## config.mk

```make
export PLATFORM = ihp-sg13g2
export DESIGN_NAME = note_sequencer
export DESIGN_NICKNAME = d
export VERILOG_FILES = /design/src/rtl/note_sequencer.sv
export SDC_FILE = /design/constraint.sdc
export NUM_CORES = 1
export LEC_CHECK = 0
export CELL_PAD_IN_SITES_DETAIL_PLACEMENT = 0
export CELL_PAD_IN_SITES_GLOBAL_PLACEMENT = 1
export CORE_MARGIN = 25
export CORE_UTILIZATION = 35
export DETAILED_ROUTE_END_ITERATION = 16
export DONT_BUFFER_PORTS = 1
export PLACE_DENSITY_LB_ADDON = 0.1
export REMOVE_ABC_BUFFERS = 1
export SYNTH_ARGS = -nofsm -noshare
export SYNTH_HDL_FRONTEND = slang
export SYNTH_SLANG_ARGS = --single-unit
```

## constraint.sdc

```tcl
create_clock -name clk -period 1.95 [get_ports clk]
set_input_delay 0.195 -clock clk [delete_from_list [all_inputs] [get_ports clk]]
set_output_delay 0.195 -clock clk [all_outputs]
set_load 0.05 [all_outputs]
```

## src/rtl/note_sequencer.sv

```systemverilog
// Melody step sequencer: plays a programmed list of (half-period, duration)
// steps. It drives a tone generator's period and enable, with a fixed one-tick
// articulation gap after each played note.
module note_sequencer #(
  parameter  int DEPTH    = 16,
  parameter  int TICK_DIV = 500000,
  localparam int AW       = (DEPTH > 1) ? $clog2(DEPTH) : 1
) (
  input  logic          clk,
  input  logic          reset,
  input  logic          wr_en,
  input  logic [AW-1:0] wr_addr,
  input  logic [16:0]   wr_period,
  input  logic [7:0]    wr_dur,
  input  logic [AW-1:0] length,
  input  logic          loop,
  input  logic          start,
  input  logic          stop,
  output logic          busy,
  output logic [AW-1:0] step,
  output logic [16:0]   period,
  output logic          sound,
  output logic          done
);

  localparam int              PW        = (TICK_DIV > 1) ? $clog2(TICK_DIV) : 1;
  localparam logic [PW-1:0]   PRESC_MAX = PW'(TICK_DIV - 1);

  typedef enum logic [1:0] {IDLE, FETCH, PLAY, GAP} state_t;

  // Pattern memory: half-period and duration per step
  logic [16:0] mem_period [DEPTH];
  logic [7:0]  mem_dur    [DEPTH];

  state_t        state_q;
  logic [AW-1:0] step_q;
  logic [AW-1:0] len_q;
  logic [16:0]   period_q;
  logic [7:0]    rem_q;
  logic [PW-1:0] presc_q;
  logic          busy_q;
  logic          sound_q;
  logic          done_q;

  // End-of-step decision shared by FETCH (skipped step) and GAP
  state_t        eos_state_d;
  logic [AW-1:0] eos_step_d;
  logic          eos_done_d;
  logic          eos_busy_d;

  // Fetched step data (read before any same-cycle write lands)
  logic [16:0]   fetch_period;
  logic [7:0]    fetch_dur;

  assign fetch_period = mem_period[step_q];
  assign fetch_dur    = mem_dur[step_q];

  // Pattern memory write port, honoured in every state
  always_ff @(posedge clk) begin
    if (wr_en) begin
      mem_period[wr_addr] <= wr_period;
      mem_dur[wr_addr]    <= wr_dur;
    end
  end

  // Next step after the current one finishes: advance, wrap on loop, or end the pass
  always_comb begin
    eos_state_d = FETCH;
    eos_step_d  = step_q;
    eos_done_d  = 1'b0;
    eos_busy_d  = 1'b1;
    if (step_q != len_q) begin
      eos_step_d = step_q + 1'b1;
    end else if (loop) begin
      eos_step_d = '0;
    end else begin
      eos_state_d = IDLE;
      eos_done_d  = 1'b1;
      eos_busy_d  = 1'b0;
    end
  end

  // Sequencer FSM with registered outputs
  always_ff @(posedge clk or posedge reset) begin
    if (reset) begin
      state_q  <= IDLE;
      step_q   <= '0;
      len_q    <= '0;
      period_q <= '0;
      rem_q    <= '0;
      presc_q  <= '0;
      busy_q   <= 1'b0;
      sound_q  <= 1'b0;
      done_q   <= 1'b0;
    end else begin
      done_q <= 1'b0;
      if (stop) begin
        // Abort wins over everything, including a simultaneous start
        state_q <= IDLE;
        step_q  <= '0;
        rem_q   <= '0;
        presc_q <= '0;
        busy_q  <= 1'b0;
        sound_q <= 1'b0;
      end else begin
        case (state_q)
          IDLE: begin
            sound_q <= 1'b0;
            if (start) begin
              state_q <= FETCH;
              step_q  <= '0;
              len_q   <= length;
              busy_q  <= 1'b1;
            end
          end
          FETCH: begin
            period_q <= fetch_period;
            rem_q    <= fetch_dur;
            presc_q  <= '0;
            if (fetch_dur != 8'd0) begin
              state_q <= PLAY;
              sound_q <= (fetch_period != 17'd0);
            end else begin
              // Zero-duration step is skipped without PLAY or GAP
              state_q <= eos_state_d;
              step_q  <= eos_step_d;
              done_q  <= eos_done_d;
              busy_q  <= eos_busy_d;
            end
          end
          PLAY: begin
            if (presc_q == PRESC_MAX) begin
              presc_q <= '0;
              if (rem_q == 8'd1) begin
                state_q <= GAP;
                sound_q <= 1'b0;
                rem_q   <= '0;
              end else begin
                rem_q <= rem_q - 8'd1;
              end
            end else begin
              presc_q <= presc_q + 1'b1;
            end
          end
          GAP: begin
            if (presc_q == PRESC_MAX) begin
              presc_q <= '0;
              state_q <= eos_state_d;
              step_q  <= eos_step_d;
              done_q  <= eos_done_d;
              busy_q  <= eos_busy_d;
            end else begin
              presc_q <= presc_q + 1'b1;
            end
          end
          default: begin
            state_q <= IDLE;
            busy_q  <= 1'b0;
            sound_q <= 1'b0;
          end
        endcase
      end
    end
  end

  assign busy   = busy_q;
  assign step   = step_q;
  assign period = period_q;
  assign sound  = sound_q;
  assign done   = done_q;

endmodule

```

## ihp-sg13g2_excerpts/config.mk

```make
# Excerpt of ihp-sg13g2/config.mk
# A value set with ?= is a default, which the design's own settings replace.
export DONT_USE_CELLS += \
sg13g2_lgcp_1 \
sg13g2_sighold \
sg13g2_slgcp_1 \
sg13g2_dfrbp_2
export CORE_MARGIN ?= 17.5
export PLACE_DENSITY ?= 0.65
export MIN_ROUTING_LAYER    ?= Metal2
export MAX_ROUTING_LAYER    ?= Metal5
```

## ihp-sg13g2_excerpts/tech.lef

```lef
# Excerpt of ihp-sg13g2/lef/sg13g2_tech.lef
LAYER Metal2
  TYPE ROUTING ;
  DIRECTION VERTICAL ;
  PITCH 0.48 ;
  WIDTH 0.20 ;
END Metal2
LAYER Metal3
  TYPE ROUTING ;
  DIRECTION HORIZONTAL ;
  PITCH 0.42 ;
  WIDTH 0.20 ;
END Metal3
LAYER Metal4
  TYPE ROUTING ;
  DIRECTION VERTICAL ;
  PITCH 0.48 ;
  WIDTH 0.20 ;
END Metal4
LAYER Metal5
  TYPE ROUTING ;
  DIRECTION HORIZONTAL ;
  PITCH 0.42 ;
  WIDTH 0.20 ;
END Metal5
# Excerpt of ihp-sg13g2/lef/sg13g2_stdcell.lef
SITE CoreSite
  CLASS CORE ;
  SIZE 0.48 BY 3.78 ;
END CoreSite
```

## ihp-sg13g2_excerpts/setRC.tcl

```tcl
# Excerpt of ihp-sg13g2/setRC.tcl
# kohm/um and pF/um, for estimates until the routed wires are extracted.
set_layer_rc -layer Metal2 -resistance 2.53519E-03 -capacitance 1.69121E-04
set_layer_rc -layer Metal3 -resistance 1.54329E-03 -capacitance 1.82832E-04
set_layer_rc -layer Metal4 -resistance 6.31424E-04 -capacitance 1.66454E-04
set_layer_rc -layer Metal5 -resistance 6.84051E-04 -capacitance 8.57431E-05
set_wire_rc -signal -resistance 2.07259E-03 -capacitance 1.73072E-04
set_wire_rc -clock -resistance 2.48603E-03 -capacitance 1.44812E-04
```

## ihp-sg13g2_excerpts/cells.lib

```liberty
/* Excerpt of the cell library that the flow read, with its values unchanged. It holds, for a
   selection of cell families, the type with the most instances after synthesis (run 1). Some cells
   of the worst setup path after layout (run 1) are included. Some of that path's arcs have their
   delay table, with only the index points near the path's slews and loads. Of an arc's conditions,
   only those that set its delay on the path are kept. Further tables are examples, with their first
   few index points only. Everything else is left out. */
/* ihp-sg13g2/lib/sg13g2_stdcell_typ_1p20V_25C.lib */
library (sg13g2_stdcell_typ_1p20V_25C) {
  delay_model : table_lookup;
  capacitive_load_unit (1,pf);
  leakage_power_unit : "1pW";
  time_unit : "1ns";
  voltage_unit : "1V";
  nom_temperature : 25;
  nom_voltage : 1.2;
  operating_conditions (sg13g2_stdcell_typ_1p20V_25C) {
    process : 1;
    temperature : 25;
    voltage : 1.2;
  }
  power_lut_template (POWER_7x7ds1) {
    variable_1 : input_transition_time;
    variable_2 : total_output_net_capacitance;
  }
  lu_table_template (TIMING_DELAY_7x7ds1) {
    variable_1 : input_net_transition;
    variable_2 : total_output_net_capacitance;
  }
  power_lut_template (passive_POWER_7x1ds1) {
    variable_1 : input_transition_time;
  }
  cell (sg13g2_a221oi_1) {
    area : 14.5152;
    pin (Y) {
      direction : "output";
      function : "!((A1*A2)+(B1*B2)+C1)";
      max_capacitance : 0.3;
      timing () {
        related_pin : "B1";
        timing_sense : negative_unate;
        timing_type : combinational;
        when : "(A1 * !A2 * B2 * !C1)";
        cell_fall (TIMING_DELAY_7x7ds1) {
          index_1 ("0.0186, 0.0966");
          index_2 ("0.001, 0.0234");
          values ( \
            "0.0456987, 0.140543", \
            "0.0772352, 0.182867" \
          );
        }
      }
    }
    pin (A1) {
      direction : "input";
      capacitance : 0.00296655;
      rise_capacitance : 0.00294125;
      fall_capacitance : 0.00299185;
    }
    pin (A2) {
      direction : "input";
      capacitance : 0.00300247;
      rise_capacitance : 0.00305076;
      fall_capacitance : 0.00295419;
    }
    pin (B1) {
      direction : "input";
      capacitance : 0.00292453;
      rise_capacitance : 0.00291621;
      fall_capacitance : 0.00293285;
    }
    pin (B2) {
      direction : "input";
      capacitance : 0.00302059;
      rise_capacitance : 0.00308525;
      fall_capacitance : 0.00295594;
    }
    pin (C1) {
      direction : "input";
      capacitance : 0.0028559;
      rise_capacitance : 0.00293337;
      fall_capacitance : 0.00277843;
    }
  }
  cell (sg13g2_and2_1) {
    area : 9.072;
    pin (X) {
      direction : "output";
      function : "(A*B)";
      max_capacitance : 0.3;
      timing () {
        related_pin : "B";
        timing_sense : positive_unate;
        timing_type : combinational;
        cell_rise (TIMING_DELAY_7x7ds1) {
          index_1 ("0.174, 0.3294");
          index_2 ("0.001, 0.0234, 0.039");
          values ( \
            "0.12286, 0.19369, 0.237393", \
            "0.153264, 0.226618, 0.270243" \
          );
        }
      }
    }
    pin (A) {
      direction : "input";
      capacitance : 0.00254256;
      rise_capacitance : 0.00254437;
      fall_capacitance : 0.00254074;
    }
    pin (B) {
      direction : "input";
      capacitance : 0.00253612;
      rise_capacitance : 0.0025895;
      fall_capacitance : 0.00248274;
    }
  }
  cell (sg13g2_buf_1) {
    area : 7.2576;
    cell_leakage_power : 110.317;
    pin (X) {
      direction : "output";
      function : "A";
      max_capacitance : 0.3;
    }
    pin (A) {
      direction : "input";
      capacitance : 0.00226339;
      rise_capacitance : 0.00229273;
      fall_capacitance : 0.00223405;
    }
  }
  cell (sg13g2_buf_8) {
    area : 23.5872;
    pin (X) {
      direction : "output";
      function : "A";
      max_capacitance : 2.4;
      timing () {
        related_pin : "A";
        timing_sense : positive_unate;
        timing_type : combinational;
        cell_rise (TIMING_DELAY_7x7ds1) {
          index_1 ("0.0186, 0.0966, 0.174");
          index_2 ("0.001, 0.1872");
          values ( \
            "0.0558704, 0.128711", \
            "0.0936785, 0.167695", \
            "0.118276, 0.194256" \
          );
        }
      }
    }
    pin (A) {
      direction : "input";
      capacitance : 0.00856578;
      rise_capacitance : 0.00870885;
      fall_capacitance : 0.00842272;
    }
  }
  cell (sg13g2_dfrbpq_1) {
    area : 48.9888;
    cell_leakage_power : 510.516;
    pin (Q) {
      direction : "output";
      function : "IQ";
      max_capacitance : 0.3;
    }
    pin (CLK) {
      direction : "input";
      capacitance : 0.00276968;
      rise_capacitance : 0.00296935;
      fall_capacitance : 0.00253673;
      internal_power () {
        rise_power (passive_POWER_7x1ds1) {
          index_1 ("0.0186, 0.0966");
          values ( \
            "0.0110468, 0.0106605" \
          );
        }
      }
    }
    pin (D) {
      direction : "input";
      capacitance : 0.00141962;
      rise_capacitance : 0.00140953;
      fall_capacitance : 0.00142972;
    }
    pin (RESET_B) {
      direction : "input";
      capacitance : 0.00508666;
      rise_capacitance : 0.00509659;
      fall_capacitance : 0.00507838;
    }
    ff (IQ,IQN) {
      clear : "RESET_B'";
      clocked_on : "CLK";
      next_state : "D";
    }
  }
  cell (sg13g2_dfrbpq_2) {
    area : 50.8032;
    pin (Q) {
      direction : "output";
      function : "IQ";
      max_capacitance : 0.6;
      timing () {
        related_pin : "CLK";
        timing_sense : non_unate;
        timing_type : rising_edge;
        cell_rise (TIMING_DELAY_7x7ds1) {
          index_1 ("0.0186, 0.0966");
          index_2 ("0.001, 0.0468");
          values ( \
            "0.167479, 0.239245", \
            "0.205028, 0.276785" \
          );
        }
      }
    }
    pin (CLK) {
      direction : "input";
      capacitance : 0.00277906;
      rise_capacitance : 0.00297907;
      fall_capacitance : 0.00254571;
    }
    pin (D) {
      direction : "input";
      capacitance : 0.00142328;
      rise_capacitance : 0.00141333;
      fall_capacitance : 0.00143324;
    }
    pin (RESET_B) {
      direction : "input";
      capacitance : 0.00513072;
      rise_capacitance : 0.00514108;
      fall_capacitance : 0.00512209;
    }
    ff (IQ,IQN) {
      clear : "RESET_B'";
      clocked_on : "CLK";
      next_state : "D";
    }
  }
  cell (sg13g2_mux2_1) {
    area : 18.144;
    cell_leakage_power : 246.339;
    pin (X) {
      direction : "output";
      function : "(!S*A0)+(S*A1)";
      max_capacitance : 0.3;
      internal_power () {
        related_pin : "S";
        rise_power (POWER_7x7ds1) {
          index_1 ("0.0186, 0.0966");
          index_2 ("0.001, 0.0234");
          values ( \
            "0.00907677, 0.00945737", \
            "0.00898543, 0.00934673" \
          );
        }
      }
    }
    pin (A0) {
      direction : "input";
      capacitance : 0.00278055;
      rise_capacitance : 0.00282301;
      fall_capacitance : 0.00273808;
    }
    pin (A1) {
      direction : "input";
      capacitance : 0.00288461;
      rise_capacitance : 0.0029269;
      fall_capacitance : 0.00284232;
    }
    pin (S) {
      direction : "input";
      capacitance : 0.00505031;
      rise_capacitance : 0.00509659;
      fall_capacitance : 0.00500403;
    }
  }
  cell (sg13g2_nor2_1) {
    area : 7.2576;
    cell_leakage_power : 82.9235;
    pin (Y) {
      direction : "output";
      function : "!(A+B)";
      max_capacitance : 0.3;
    }
    pin (A) {
      direction : "input";
      capacitance : 0.00304068;
      rise_capacitance : 0.00301218;
      fall_capacitance : 0.00306918;
    }
    pin (B) {
      direction : "input";
      capacitance : 0.00291906;
      rise_capacitance : 0.00299277;
      fall_capacitance : 0.00284534;
    }
  }
  cell (sg13g2_o21ai_1) {
    area : 9.072;
    cell_leakage_power : 126.64;
    pin (Y) {
      direction : "output";
      function : "!((A1+A2)*B1)";
      max_capacitance : 0.3;
      timing () {
        related_pin : "A2";
        timing_sense : negative_unate;
        timing_type : combinational;
        cell_rise (TIMING_DELAY_7x7ds1) {
          index_1 ("0.0186, 0.0966");
          index_2 ("0.001, 0.0234");
          values ( \
            "0.0584838, 0.216364", \
            "0.0878974, 0.251992" \
          );
        }
      }
    }
    pin (A1) {
      direction : "input";
      capacitance : 0.00337155;
      rise_capacitance : 0.00346418;
      fall_capacitance : 0.00327892;
    }
    pin (A2) {
      direction : "input";
      capacitance : 0.0033406;
      rise_capacitance : 0.00352754;
      fall_capacitance : 0.00315366;
    }
    pin (B1) {
      direction : "input";
      capacitance : 0.00320963;
      rise_capacitance : 0.00329962;
      fall_capacitance : 0.00311964;
    }
  }
}
```

---- Word level (Yosys, flattened, before mapping) ----
Memories as Yosys holds them, arrays and structs flattened.
Cells that the tools add are included.
word-level totals
  register bits after elaboration ......... 57
  RAM bits ................................ 400
  output and inout bits ................... 24
  logic and storage cells ................. 84
  memories ................................ 2
memories
  memory      depth  width  read ports  clocked after Yosys merged registers in  wr ports  line  RTL
  mem_period  16     17     1           0                                        1         32    logic [16:0] mem_period [DEPTH];
  mem_dur     16     8      1           0                                        1         33    logic [7:0] mem_dur [DEPTH];
operators by class
  add/subtract/negate cells ............... 3
  eq/ne operators ......................... 12
  multiplexer cells ....................... 43
  bitwise gates (word level) .............. 1
  reduce and logical (&&, ||, !) cells .... 14
operators with widths
  operator                                           count
  two-way mux 19 bit                                 2
  one-hot mux 19 bit (2 select lines)                1
  two-way mux 4 bit                                  6
  two-way mux 8 bit                                  3
  adder 19 x 1 -> 19 bit (second input constant)     1
  == test 19 bit (second input constant)             1
  two-way mux 1 bit                                  19
  inequality test 3 bit (second input constant)      6
  nonzero test 17 bit                                1
  one-hot mux 8 bit (2 select lines)                 1
  two-way mux 2 bit                                  6
  one-hot mux 4 bit (3 select lines)                 1
  AND reduction 4 bit                                3
  == test 8 x 1 -> 1 bit (second input constant)     1
  one-hot mux 2 bit (4 select lines)                 1
  nonzero test 4 bit                                 2
  nonzero test 8 bit                                 1
  subtractor 8 x 1 -> 8 bit (second input constant)  1
  one-hot mux 1 bit (3 select lines)                 2
  nonzero test 3 bit                                 2
  adder 4 x 1 -> 4 bit (second input constant)       1
  == test 2 bit (second input constant)              2
  inequality test 4 bit                              1
  AND reduction 2 bit                                2
  6 further kinds                                    6

---- Logic depth before layout (Yosys ltp) ----
Gate-level depths: netlist (run 1).
  depth after elaboration ................. 5
  depth in mapped cells ................... 14
  depth with buffers taken out ............ 8

---- Worst setup path after synthesis (run 1) ----
OpenSTA, ideal clock, no wires.
  path type ............................... register to register
  from .................................... register step_q[0] (netlist: step[0])
  to ...................................... register sound_q (netlist: sound)
  arrival ................................. 1852 ps
  data required time ...................... 1831 ps
  slack ................................... -21 ps
  cell stages (with the launch flop) ...... 12
  period minus slack after synthesis ...... 1971 ps
  cell sequence ........................... dfrbpq_1 > buf_16 > buf_16 > buf_16 > buf_8 > buf_4 > mux4_1 > mux4_1 > nor4_1 > nand2_1 > or4_1 > a21o_1
on the way
  cells in the longest elaborated chain, start to end .. 5
  elaborated cells between the ends (all ways) .. 9
  classes of those cells .................. 1 x eq/ne; 3 x mux; 3 x reduce/logical; 2 x memory
ends and longest elaborated chain
  item                                line  RTL
  start, declared                     36    logic [AW-1:0] step_q;
  start signal, assigned              126   step_q <= eos_step_d;
  start signal, assigned              149   step_q <= eos_step_d;
  memory read (16 x 17 bit)           -
  nonzero test 17 bit                 122   sound_q <= (fetch_period != 17'd0);
  two-way mux 1 bit                   120   if (fetch_dur != 8'd0) begin
  one-hot mux 1 bit (3 select lines)  106   case (state_q)
  two-way mux 1 bit                   97    if (stop) begin
  end signal, assigned                122
  end, declared                       42    logic sound_q;
Several ways; a longest one is shown, not always the timed one. The select of a mux whose other input is x is not followed.
A chain may end at the register's enable or synchronous reset.

---- Worst setup path in the final report (run 1) ----
  from .................................... register step_q[0] (netlist: step[0])
  to ...................................... register step_q[1] (netlist: step[1])
on the way
  cells in the longest elaborated chain, start to end .. 5
  elaborated cells between the ends (all ways) .. 11
  classes of those cells .................. 1 x add/sub; 2 x eq/ne; 5 x mux; 2 x reduce/logical; 1 x memory
ends and longest elaborated chain
  item
  branches (longest 5 deep; another with memory read (16 x 8 bit))
Several ways; the timed one is not identified. The select of a mux whose other input is x is not followed.

---- Use of the excerpt's cells after synthesis (run 1) ----
instances and area
  cell              count  total area (um^2)
  dfrbpq_1          457    22387.9
  mux2_1            428    7765.6
  buf_1             132    958.0
  nor2_1            59     428.2
  o21ai_1           52     471.7
  and2_1            13     117.9
  a221oi_1          11     159.7
  buf_8             8      188.7
  other types (29)  376    6570.5
  all cells         1536   39048.3

---- Slew, load and delay along the final worst setup path (run 1) ----
Extracted parasitics: loads include the wires, and delays are computed at the effective capacitance, not at the whole load.
launch
  path type ............................... register to register
  launch clock arrival .................... 0.3202 ns
arcs
  cell      timing arc  edge in and out  input wire delay (ns)  input slew (ns)  fanout  output load (pF)  cell delay (ns)
  dfrbpq_2  CLK -> Q    rise -> rise     0.0000                 0.0242           3       0.0243            0.2066
  buf_8     A -> X      rise -> rise     0.0001                 0.0609           5       0.0688            0.1015
  buf_16    A -> X      rise -> rise     0.0025                 0.0475           7       0.0641            0.0820
  mux4_1    S0 -> X     rise -> fall     0.0009                 0.0301           1       0.0084            0.2274
  a22oi_1   B2 -> Y     fall -> rise     0.0001                 0.0532           1       0.0066            0.0954
  nand2_2   A -> Y      rise -> fall     0.0000                 0.1052           2       0.0395            0.1528
  nor4_2    C -> Y      fall -> rise     0.0023                 0.1394           2       0.0148            0.2092
  and2_1    B -> X      rise -> rise     0.0004                 0.1862           1       0.0040            0.1346
  a221oi_1  B1 -> Y     rise -> fall     0.0000                 0.0334           3       0.0114            0.0968
  or3_1     B -> X      fall -> fall     0.0002                 0.1108           3       0.0119            0.1966
  buf_1     A -> X      fall -> fall     0.0001                 0.0609           1       0.0037            0.0771
  o21ai_1   A2 -> Y     fall -> rise     0.0000                 0.0229           1       0.0172            0.1746
at the end point
  arrival ................................. 2.0818 ns
  data required time ...................... 2.1032 ns
  slack ................................... 0.0214 ns

==> results of run 1 <==
==> per-layer routing <==
| layer | GRT usage | vias up |
|---|---|---|
| Metal2 | 0.166 | 6021 |
| Metal4 | 0 | 0 |
| Metal3 | 0.124 | 57 |
| Metal5 | 0 | - |
| Metal1 | - | 6824 |
==> power breakdown <==
group	internal, mW	switching [mW]
sequential	15.6	1.12
combinational	3.48	2.29
clock	6.11	3.02
total	25.1	6.42
==> what timing repair did <==
item | in CTS | in global routing
hold buffers | 35 | 0
setup buffers | 5 | 14
setup endpoints to repair | 6 | 5
pin swaps | 6 | 5
resized for setup | 15 | 12
endpoints found under the hold margin | 394 | 0
==> cell usage in the layout (no fill, tap or decap), types with 35 or more instances in the layout <==
cell,Yosys,layout
dfrbpq_1,457,454
mux2_1,428,428
tiehi,1,400
buf_1,132,176
mux4_1,93,93
buf_16,7,84
nor2_1,59,58
buf_2,20,53
o21ai_1,52,52
nand2_1,38,35
dlygate4sd3_1,0,35
==> per-stage QoR <==
step	TNS (ns)	utilization	area (um^2)	setup WS, ns
final	0	0.429	47000	0.0214
after global routing	-0.348	0.429	47000	-0.142
after CTS	-0.0290	0.424	46400	-0.0290
after detailed placement	-0.430	0.384	42000	-0.171
after global placement	-0.400	0.384	42000	-0.157
after floorplan	-90.68	-	40200	-2.93
==> worst max-delay path: cells and delay by family, from the launching register on <==
family                 cells  cell delay (ns)
AOI/OAI and AO/OA          3             0.37
buffers and inverters      3             0.26
DFF                        1             0.21
muxes                      1             0.23
and+or+nand+nor            4             0.69
==> sequential cells by signal (all words and copies together) (netlist names), 2 cells and up <==
name and flops:
step 4, presc_q 19, len_q 4, state_q 2
period 17, mem_period 272, mem_dur 128, rem_q 8
==> cell type report <==
type,count,area [um^2]
clock inverter,1,5.44
tie,400,2900
timing repair buffer,298,3070
inverter,18,99.8
fill,6266,62500
sequential,457,22400
multi-input combinational,883,14800
clock buffer,82,3720
==> worst max path at each step <==
stage / from / to
after detailed placement: step[1] / step[0]
after CTS: step[0] / step[0]
after floorplan: step[0] / step[0]
final: step[0] / step[1]
after global routing: step[0] / step[0]
after global placement: step[1] / step[0]
==> cells by family after synthesis <==
| kind of cell | Yosys count |
|---|---|
| flops | 457 |
| xor+xnor | 15 |
| simple gates | 225 |
| mux | 521 |
| compound gates | 122 |
| buf+inv | 195 |
| other cells | 1 |
==> flow_metrics.py, run 1 <==
metrics = {
    "outcome": {
        "status": "finished with violations",
        "failed_checks": "max-fanout violations",
    },
    "synth": {
        "synth_xor_area_frac": 0.00558,
        "ys.flop_type": "dfrbpq_1",
        "synth.area.top_cells": "dfrbpq_1 57%, mux2_1 20%, mux4_1 9.1%",
        "muxShareOfSynthArea": 0.290,
        "ys_warn_count": 1,
        "yosysSeqAreaShare": 0.573,
        "yosysMostFrequentCell": "dfrbpq_1",
        "synthDistinctLibCells": 37,
        "synth_comb_area_leader": "multiplexers",
        "synth-seq-cells": 457,
        "syn_avg_cell_area_um2": 25.4,
        "synth_common_cells": "457 x dfrbpq_1, 428 x mux2_1, 132 x buf_1",
        "synth_compound_area_frac": 0.0323,
        "syn_area_um2": 39000,
        "synth_simple_gate_area_frac": 0.0506,
        "yosysTopAreaCell": "dfrbpq_1",
        "synthCells": 1536,
        "synth_top_cell_area_share": 0.573,
    },
    "timing": {
        "setup_viol": 0,
        "max-slew-margin-rel": 0.791,
        "hold_viol": 0,
        "rsz0062_at_grt": "true",
        "finClkSkew_ns": 0.0139,
        "report.final.slew_viol_count": 0,
        "finalCritPeriodShare": 0.989,
        "hold_ws_ns": 0.110,
        "drv_fanout": 1,
        "fmax_ghz": 0.519,
        "tightest_slew_ns": 0.524,
        "post-route-min-period_ns": 1.93,
    },
    "global_routing": {
        "first_global_vias": 14100,
        "antenna_found_initial": 0,
        "track_usage": 0.0717,
        "grt_max_degree": 17,
        "grt.overflow.total": 0,
        "grt_pass1_wl_mm": 117,
    },
    "worst_setup_path": {
        "required_ns": 2.10,
        "crit_chain": "buf_8, buf_16, mux4_1, a22oi_1, nand2_2, nor4_2, and2_1, a221oi_1, or3_1, buf_1, o21ai_1",
        "cp_max_fo": 7,
        "r2r_start": "step[0]",
        "worstSetupPathType": "flop to flop",
        "rr_worst_depth": 11,
        "arrival_ns": 2.08,
        "max_stage_delay_ns": 0.23,
        "end_kind": "flop",
        "rrSetupSlack_ns": 0.02,
        "worst_r2r_endpoint": "step[1]",
        "cpMaxStageDelayCell": "mux4_1",
        "start_kind": "flop",
    },
    "clocking": {
        "cts_buffer_depth": 3,
        "clkTransAtPathRegs_ns": 0.03,
        "cts_root_buf": "buf_16",
        "cts_tree": "built",
        "cts_buffers": 75,
        "clk_latency_ns": 0.33,
        "htreeDepth": 4,
        "numClockSinks": 457,
    },
    "cells_and_area": {
        "n_antenna_cell": 0,
        "drive_gt1_frac": 0.0879,
        "num-nets-final": 2172,
        "stdcell_count": 2139,
        "areaGrowthSynthToFinish_pct": 20.4,
    },
    "min_path": {
        "min_from": "loop",
        "hp-class": "input pin to flop",
        "whs_path_depth": 3,
        "min_to": "step[2]",
    },
    "route": {
        "viasPerCell": 6.03,
        "drt_iter0_markers": 500,
        "wire_per_inst_um": 38.6,
        "finalWirelength_mm": 82.7,
        "metal4_length_um": 399,
        "routed.top_layer": "Metal4",
        "antenna_left": 0,
        "drt-pass1-iter-count": 4,
        "metal3RoutedLength_mm": 39.3,
        "vias": 12900,
        "wl_metal2_mm": 43.0,
        "drc": 0,
    },
    "power": {
        "ir_drop_v": 0.0111,
        "power_density_nw_per_um2": 672,
        "total_power_mw": 31.6,
        "p_leak_nw": 4240,
    },
    "floorplanning": {
        "die-area_um2": 147000,
        "ioPinCount": 63,
        "taps": 0,
        "initial_core_util": 0.356,
        "core_area_um2": 110000,
        "fp.dieW_um": 384,
        "rows": 87,
        "die_height_um": 384,
    },
    "placement": {
        "port_buffers": 0,
        "dp.final_hpwl_mm": 58.7,
        "gp_congestion": 0.478,
        "place_inst": 1951,
    },
    "flow_run": {
        "maxCapViolCount": 0,
    },
}
No activity file was read; power rests on OpenSTA's default activity.
==> inputs of run 2 (changes only) <==
RECOVER_POWER = 50   (was not set)
==> run 2 against run 1 <==
Effect of this change: the flow finishes with violations (max-fanout violations, negative setup slack); critical endpoint unchanged; clock skew increased by 0.0022 ns; fmax down 2.2%; cell count stayed put; combinational power about the same; register-to-register slack lost 0.04 ns; design area is 0.14% lower; global-route usage is the same; count of clock-buffer cells in the layout unchanged; power barely moved; sequential power about the same.
==> flow_metrics.py, run 2 (synthesis gave the netlist of run 1 again) <==
metrics = {
    "timing": {
        "finClkSkew_ns": 0.0161,
        "finalCritPeriodShare": 1.01,
        "rsz0062_at_grt": "true",
        "setup_viol": 2,
        "hold_viol": 0,
        "final.setup.worst_slack_ns": -0.0217,
        "fmax_ghz": 0.507,
        "max-slew-margin-rel": 0.798,
        "tightest_slew_ns": 0.507,
        "report.final.slew_viol_count": 0,
        "drv_fanout": 1,
        "post-route-min-period_ns": 1.97,
    },
    "floorplanning": {
        "taps": 0,
        "core_area_um2": 110000,
        "rows": 87,
        "initial_core_util": 0.356,
        "die-area_um2": 147000,
        "fp.dieW_um": 384,
        "die_height_um": 384,
        "ioPinCount": 63,
    },
    "cells_and_area": {
        "areaGrowthSynthToFinish_pct": 20.2,
        "fillers": 6277,
        "postLayoutCoreUtil": 0.428,
        "final_cell_mix": "454 x dfrbpq_1, 428 x mux2_1, 400 x tiehi",
        "final_common_cell": "dfrbpq_1",
        "drive_gt1_frac": 0.0767,
        "largest_register_ffs": 272,
        "stdcell_count": 2139,
        "top_regs": "mem_period (272), mem_dur (128), presc_q (19)",
        "seq_area_um2": 22400,
        "n_antenna_cell": 0,
        "top_register": "mem_period",
        "num-nets-final": 2172,
        "multi_input_area_um2": 14800,
    },
    "clocking": {
        "htreeDepth": 4,
        "cts_root_buf": "buf_16",
        "cts_tree": "built",
        "cts_buffer_depth": 3,
        "clkTransAtPathRegs_ns": 0.03,
        "clk_latency_ns": 0.33,
        "numClockSinks": 457,
        "cts_buffers": 75,
    },
    "worst_setup_path": {
        "setup.worst_path.end": "step[1]",
        "rrSetupSlack_ns": -0.02,
        "path_depth": 11,
        "r2r_start": "step[0]",
        "start_kind": "flop",
        "rr_worst_depth": 11,
        "worstSetupPathType": "flop to flop",
        "end_kind": "flop",
        "max_stage_delay_ns": 0.23,
        "critPathBufInv": 3,
        "arrival_ns": 2.11,
        "cpMaxStageDelayCell": "mux4_1",
        "critPathLaunch": "step[0]",
        "crit_chain": "buf_8, buf_16, mux4_1, a22oi_1, nand2_2, nor4_2, and2_1, a221oi_1, or3_1, buf_1, o21ai_1",
        "critPathTopFamily": "simple AND/OR/NAND/NOR gates",
        "required_ns": 2.09,
        "cp_max_fo": 7,
        "worst_r2r_endpoint": "step[1]",
    },
    "route": {
        "drt-pass1-iter-count": 4,
        "vias": 12900,
        "viasPerCell": 6.04,
        "drt_iter0_markers": 525,
        "antenna_left": 0,
        "wire_per_inst_um": 38.6,
        "finalWirelength_mm": 82.6,
        "drc": 0,
    },
    "min_path": {
        "whs_path_depth": 3,
        "min_from": "loop",
        "hp-class": "input pin to flop",
    },
    "global_routing": {
        "grt_pass1_wl_mm": 117,
        "antenna_found_initial": 0,
        "track_usage": 0.0717,
        "grt.overflow.total": 0,
        "grt_max_degree": 17,
        "first_global_vias": 14100,
    },
    "outcome": {
        "failed_checks": "max-fanout violations, negative setup slack",
        "status": "finished with violations",
    },
    "placement": {
        "port_buffers": 0,
        "dp.final_hpwl_mm": 58.7,
        "place_inst": 1951,
        "gp_congestion": 0.478,
    },
    "power": {
        "power_density_nw_per_um2": 673,
        "ir_drop_v": 0.0112,
        "p_leak_nw": 4240,
    },
    "flow_run": {
        "maxCapViolCount": 0,
    },
}
## run 2: cell types whose count changed in the layout (fill, tap and decap cells not counted)
| cell | change |
|---|---|
| buf_1 | +24 |
| buf_2 | -20 |
| buf_4 | -4 |
## run 2: layout make-up
class | instances | share of cell area
clock buffer | 82 | 0.0792
clock inverter | 1 | 0.000116
inverter | 18 | 0.00213
multi-input combinational | 883 | 0.316
sequential | 457 | 0.477
tie | 400 | 0.0619
timing repair buffer | 298 | 0.0639
## run 2: worst reg2reg max path: stages, from the launching register on
cell and delay, ns:
dfrbpq_2 0.21, buf_8 0.10, buf_16 0.08, mux4_1 0.23
a22oi_1 0.10, nand2_2 0.15, nor4_2 0.21, and2_1 0.13
a221oi_1 0.10, or3_1 0.20, buf_1 0.08, o21ai_1 0.20
## run 2: worst min path at each step
stage	slack, ns	end
4_1_cts	0.04	step[2]
6_report	0.11	step[2]
3_3_place_gp	0.29	rem_q[7]
2_1_floorplan	0.27	rem_q[5]
5_1_grt	0.07	step[2]
3_5_place_dp	0.29	rem_q[5]
## run 2: what timing repair did
item,CTS,global route
setup buffers,5,14
setup endpoints to repair,6,5
resized for setup,15,12
pin swaps,6,5
hold endpoints to repair,394,0
hold buffers,35,0
cloned,0,0
## run 2: report_power, final
| part | switching [mW] | internal, mW |
|---|---|---|
| Combinational | 2.29 | 3.47 |
| Clock | 3.02 | 6.11 |
| Sequential | 1.12 | 15.6 |
| Total | 6.43 | 25.1 |
## run 2: layer usage
metal   vias up  wire, um  GRT usage
Metal1     6821         -          -
Metal3       68     39300      0.124
Metal5        -         0          0
Metal2     6021     42800      0.166
Metal4        0       478          0
## run 2: stage by stage
stage               setup WS (ns)  TNS (ns)  hold slack (ns)  power, mW  instance area (um^2)
floorplan                   -2.93    -90.68            0.270       20.6                 40200
global placement           -0.157    -0.400            0.288       22.4                 42000
detailed placement         -0.171    -0.430            0.287       22.4                 42000
CTS                       -0.0290   -0.0290           0.0365       31.7                 46400
global route               -0.142    -0.348           0.0659       32.7                 46900
finish                    -0.0217   -0.0282            0.110       31.6                 46900
==> inputs of run 3 (changes only) <==
CORE_UTILIZATION = 53   (was 35)
==> run 3 against run 2 <==
Effect of this change: wire length is 8.6% lower; cell count shrank 1.0%; combinational power down 1%; largest power group unchanged; fmax grew 1.3%; the run ends with max-fanout violations unresolved; via count grew 0.86%; highest routed layer unchanged.
==> flow_metrics.py, run 3 (synthesis gave the netlist of run 1 again) <==
metrics = {
    "power": {
        "seqPwrFrac": 0.533,
        "power.share.switching": 0.201,
        "power_density_nw_per_um2": 673,
        "power_switching_mw": 6.32,
        "comb_power_share": 0.182,
        "power_frac_clock": 0.285,
        "total_power_mw": 31.4,
        "ir_drop_v": 0.00954,
        "p_leak_nw": 1980,
        "p_int_mw": 25.1,
    },
    "worst_setup_path": {
        "end_kind": "flop",
        "start_kind": "flop",
        "rrSetupSlack_ns": 0.003,
        "arrival_ns": 2.23,
        "cp_max_fo": 8,
        "worstSetupPathType": "flop to flop",
        "required_ns": 2.23,
    },
    "floorplanning": {
        "taps": 0,
        "ioPinCount": 63,
        "die-area_um2": 103000,
        "die_height_um": 321,
        "fp.dieW_um": 321,
        "initial_core_util": 0.537,
        "core_area_um2": 72700,
        "rows": 71,
    },
    "cells_and_area": {
        "num-nets-final": 2150,
        "final_common_cell": "dfrbpq_1",
        "top_register": "mem_period",
        "n_antenna_cell": 0,
        "drive_gt1_frac": 0.0779,
        "areaGrowthSynthToFinish_pct": 19.7,
        "fin_area_um2": 46800,
        "final_cell_mix": "455 x dfrbpq_1, 428 x mux2_1, 400 x tiehi",
        "largest_register_ffs": 272,
        "top_regs": "mem_period (272), mem_dur (128), presc_q (19)",
    },
    "route": {
        "drt_iter0_markers": 461,
        "drt-pass1-iter-count": 4,
        "drc": 0,
        "antenna_left": 0,
        "vias": 13000,
        "finalWirelength_mm": 75.5,
        "viasPerCell": 6.15,
        "wire_per_inst_um": 35.7,
    },
    "global_routing": {
        "busiest_layer": "Metal2",
        "grtUsagemetal3": 0.160,
        "grt_pass1_wl_mm": 111,
        "grt.overflow.total": 0,
        "gr-usage-metal4": 0.00157,
        "antenna_found_initial": 0,
        "grtUsagemetal2": 0.220,
        "grt_max_degree": 17,
        "first_global_vias": 14100,
        "track_usage": 0.0940,
    },
    "timing": {
        "report.final.slew_viol_count": 0,
        "setup_tns_ns": 0,
        "setup_viol": 0,
        "tightest_slew_ns": 0.527,
        "drv_fanout": 1,
        "hold_ws_ns": 0.0544,
        "rsz0062_at_grt": "true",
        "finalCritPeriodShare": 0.998,
        "hold_viol": 0,
        "post-route-min-period_ns": 1.95,
        "finClkSkew_ns": 0.00626,
        "fmax_ghz": 0.514,
        "max-slew-margin-rel": 0.790,
        "final.setup.worst_slack_ns": 0.00319,
    },
    "clocking": {
        "cts_tree": "built",
        "cts_root_buf": "buf_8",
        "numClockSinks": 457,
        "htreeDepth": 4,
        "cts_buffer_depth": 3,
        "cts_buffers": 75,
        "clkTransAtPathRegs_ns": 0.03,
        "clk_latency_ns": 0.41,
    },
    "flow_run": {
        "maxCapViolCount": 0,
    },
    "outcome": {
        "status": "finished with violations",
        "failed_checks": "max-fanout violations",
    },
    "placement": {
        "post-place-ws_ns": -0.0529,
        "port_buffers": 0,
        "dp.final_hpwl_mm": 53.6,
        "place_area_um2": 41900,
        "gp_congestion": 0.490,
    },
    "min_path": {
        "hp-class": "input pin to flop",
    },
}
-- run 3: changes by cell type in the layout (fill, tap and decap cells not counted), sizes merged --
cell | previous run | this run
dlygate4sd3 | 35 | 33
buf | 345 | 325
-- run 3: power groups by stage --
stage / sequential, mW / combinational [mW] / clock, mW
2_1_floorplan: 16.7 / 3.90 / 0
5_1_grt: 16.9 / 6.14 / 9.38
6_report: 16.8 / 5.71 / 8.97
4_1_cts: 16.8 / 5.51 / 9.04
3_5_place_dp: 16.9 / 5.33 / 0
3_3_place_gp: 16.8 / 5.24 / 0
-- run 3: final timing paths --
kind                       cells after the start         end  startpoint
hold reg to reg                                2    rem_q[5]    rem_q[5]
hold / removal                                 3     step[2]        loop
min in group asynchronous                      1   period[7]       reset
setup / recovery                              17  period[12]     step[0]
setup reg to reg                              17  period[12]     step[0]
max in group asynchronous                      3  presc_q[6]       reset
-- run 3: critical path, stage by stage (launching register included) --
cell and delay, ns:
dfrbpq_2 0.23, buf_4 0.16, buf_2 0.16, nand2_1 0.08, nand3_1 0.07, nand4_1 0.14
a22oi_1 0.11, buf_4 0.13, buf_1 0.07, buf_1 0.06, buf_1 0.08, buf_1 0.08
buf_1 0.08, buf_1 0.07, buf_1 0.06, buf_1 0.06, buf_1 0.08, mux2_1 0.10
-- run 3: metrics by stage --
stage	cells	utilization
after global placement	1930	0.577
after floorplan	1758	-
after CTS	2050	0.636
final	2117	0.644
after detailed placement	1930	0.577
after global routing	2117	0.644
-- run 3: area by class of cell --
type	instances	area (um^2)
flip-flops and latches	457	22400
tie cells	400	2900
multi-input cells	883	14800
clock inverters	1	5.44
clock buffers	82	3700
fillers	3243	25900
inverters	18	99.8
repair buffers	276	2840
-- run 3: layer usage --
metal / vias to the layer above / wire, um / part of all wire
Metal3: 143 / 35400 / 0.47
Metal1: 6779 / - / -
Metal5: - / 0 / 0
Metal4: 0 / 1040 / 0.014
Metal2: 6099 / 39000 / 0.52
-- run 3: timing repair --
| item | in CTS | in global routing |
|---|---|---|
| setup endpoints to repair | 2 | 6 |
| hold buffers | 33 | 0 |
| setup buffers | 4 | 13 |
| gates resized for setup | 5 | 21 |
| endpoints found under the hold margin | 410 | 0 |
| pin swaps | 2 | 9 |
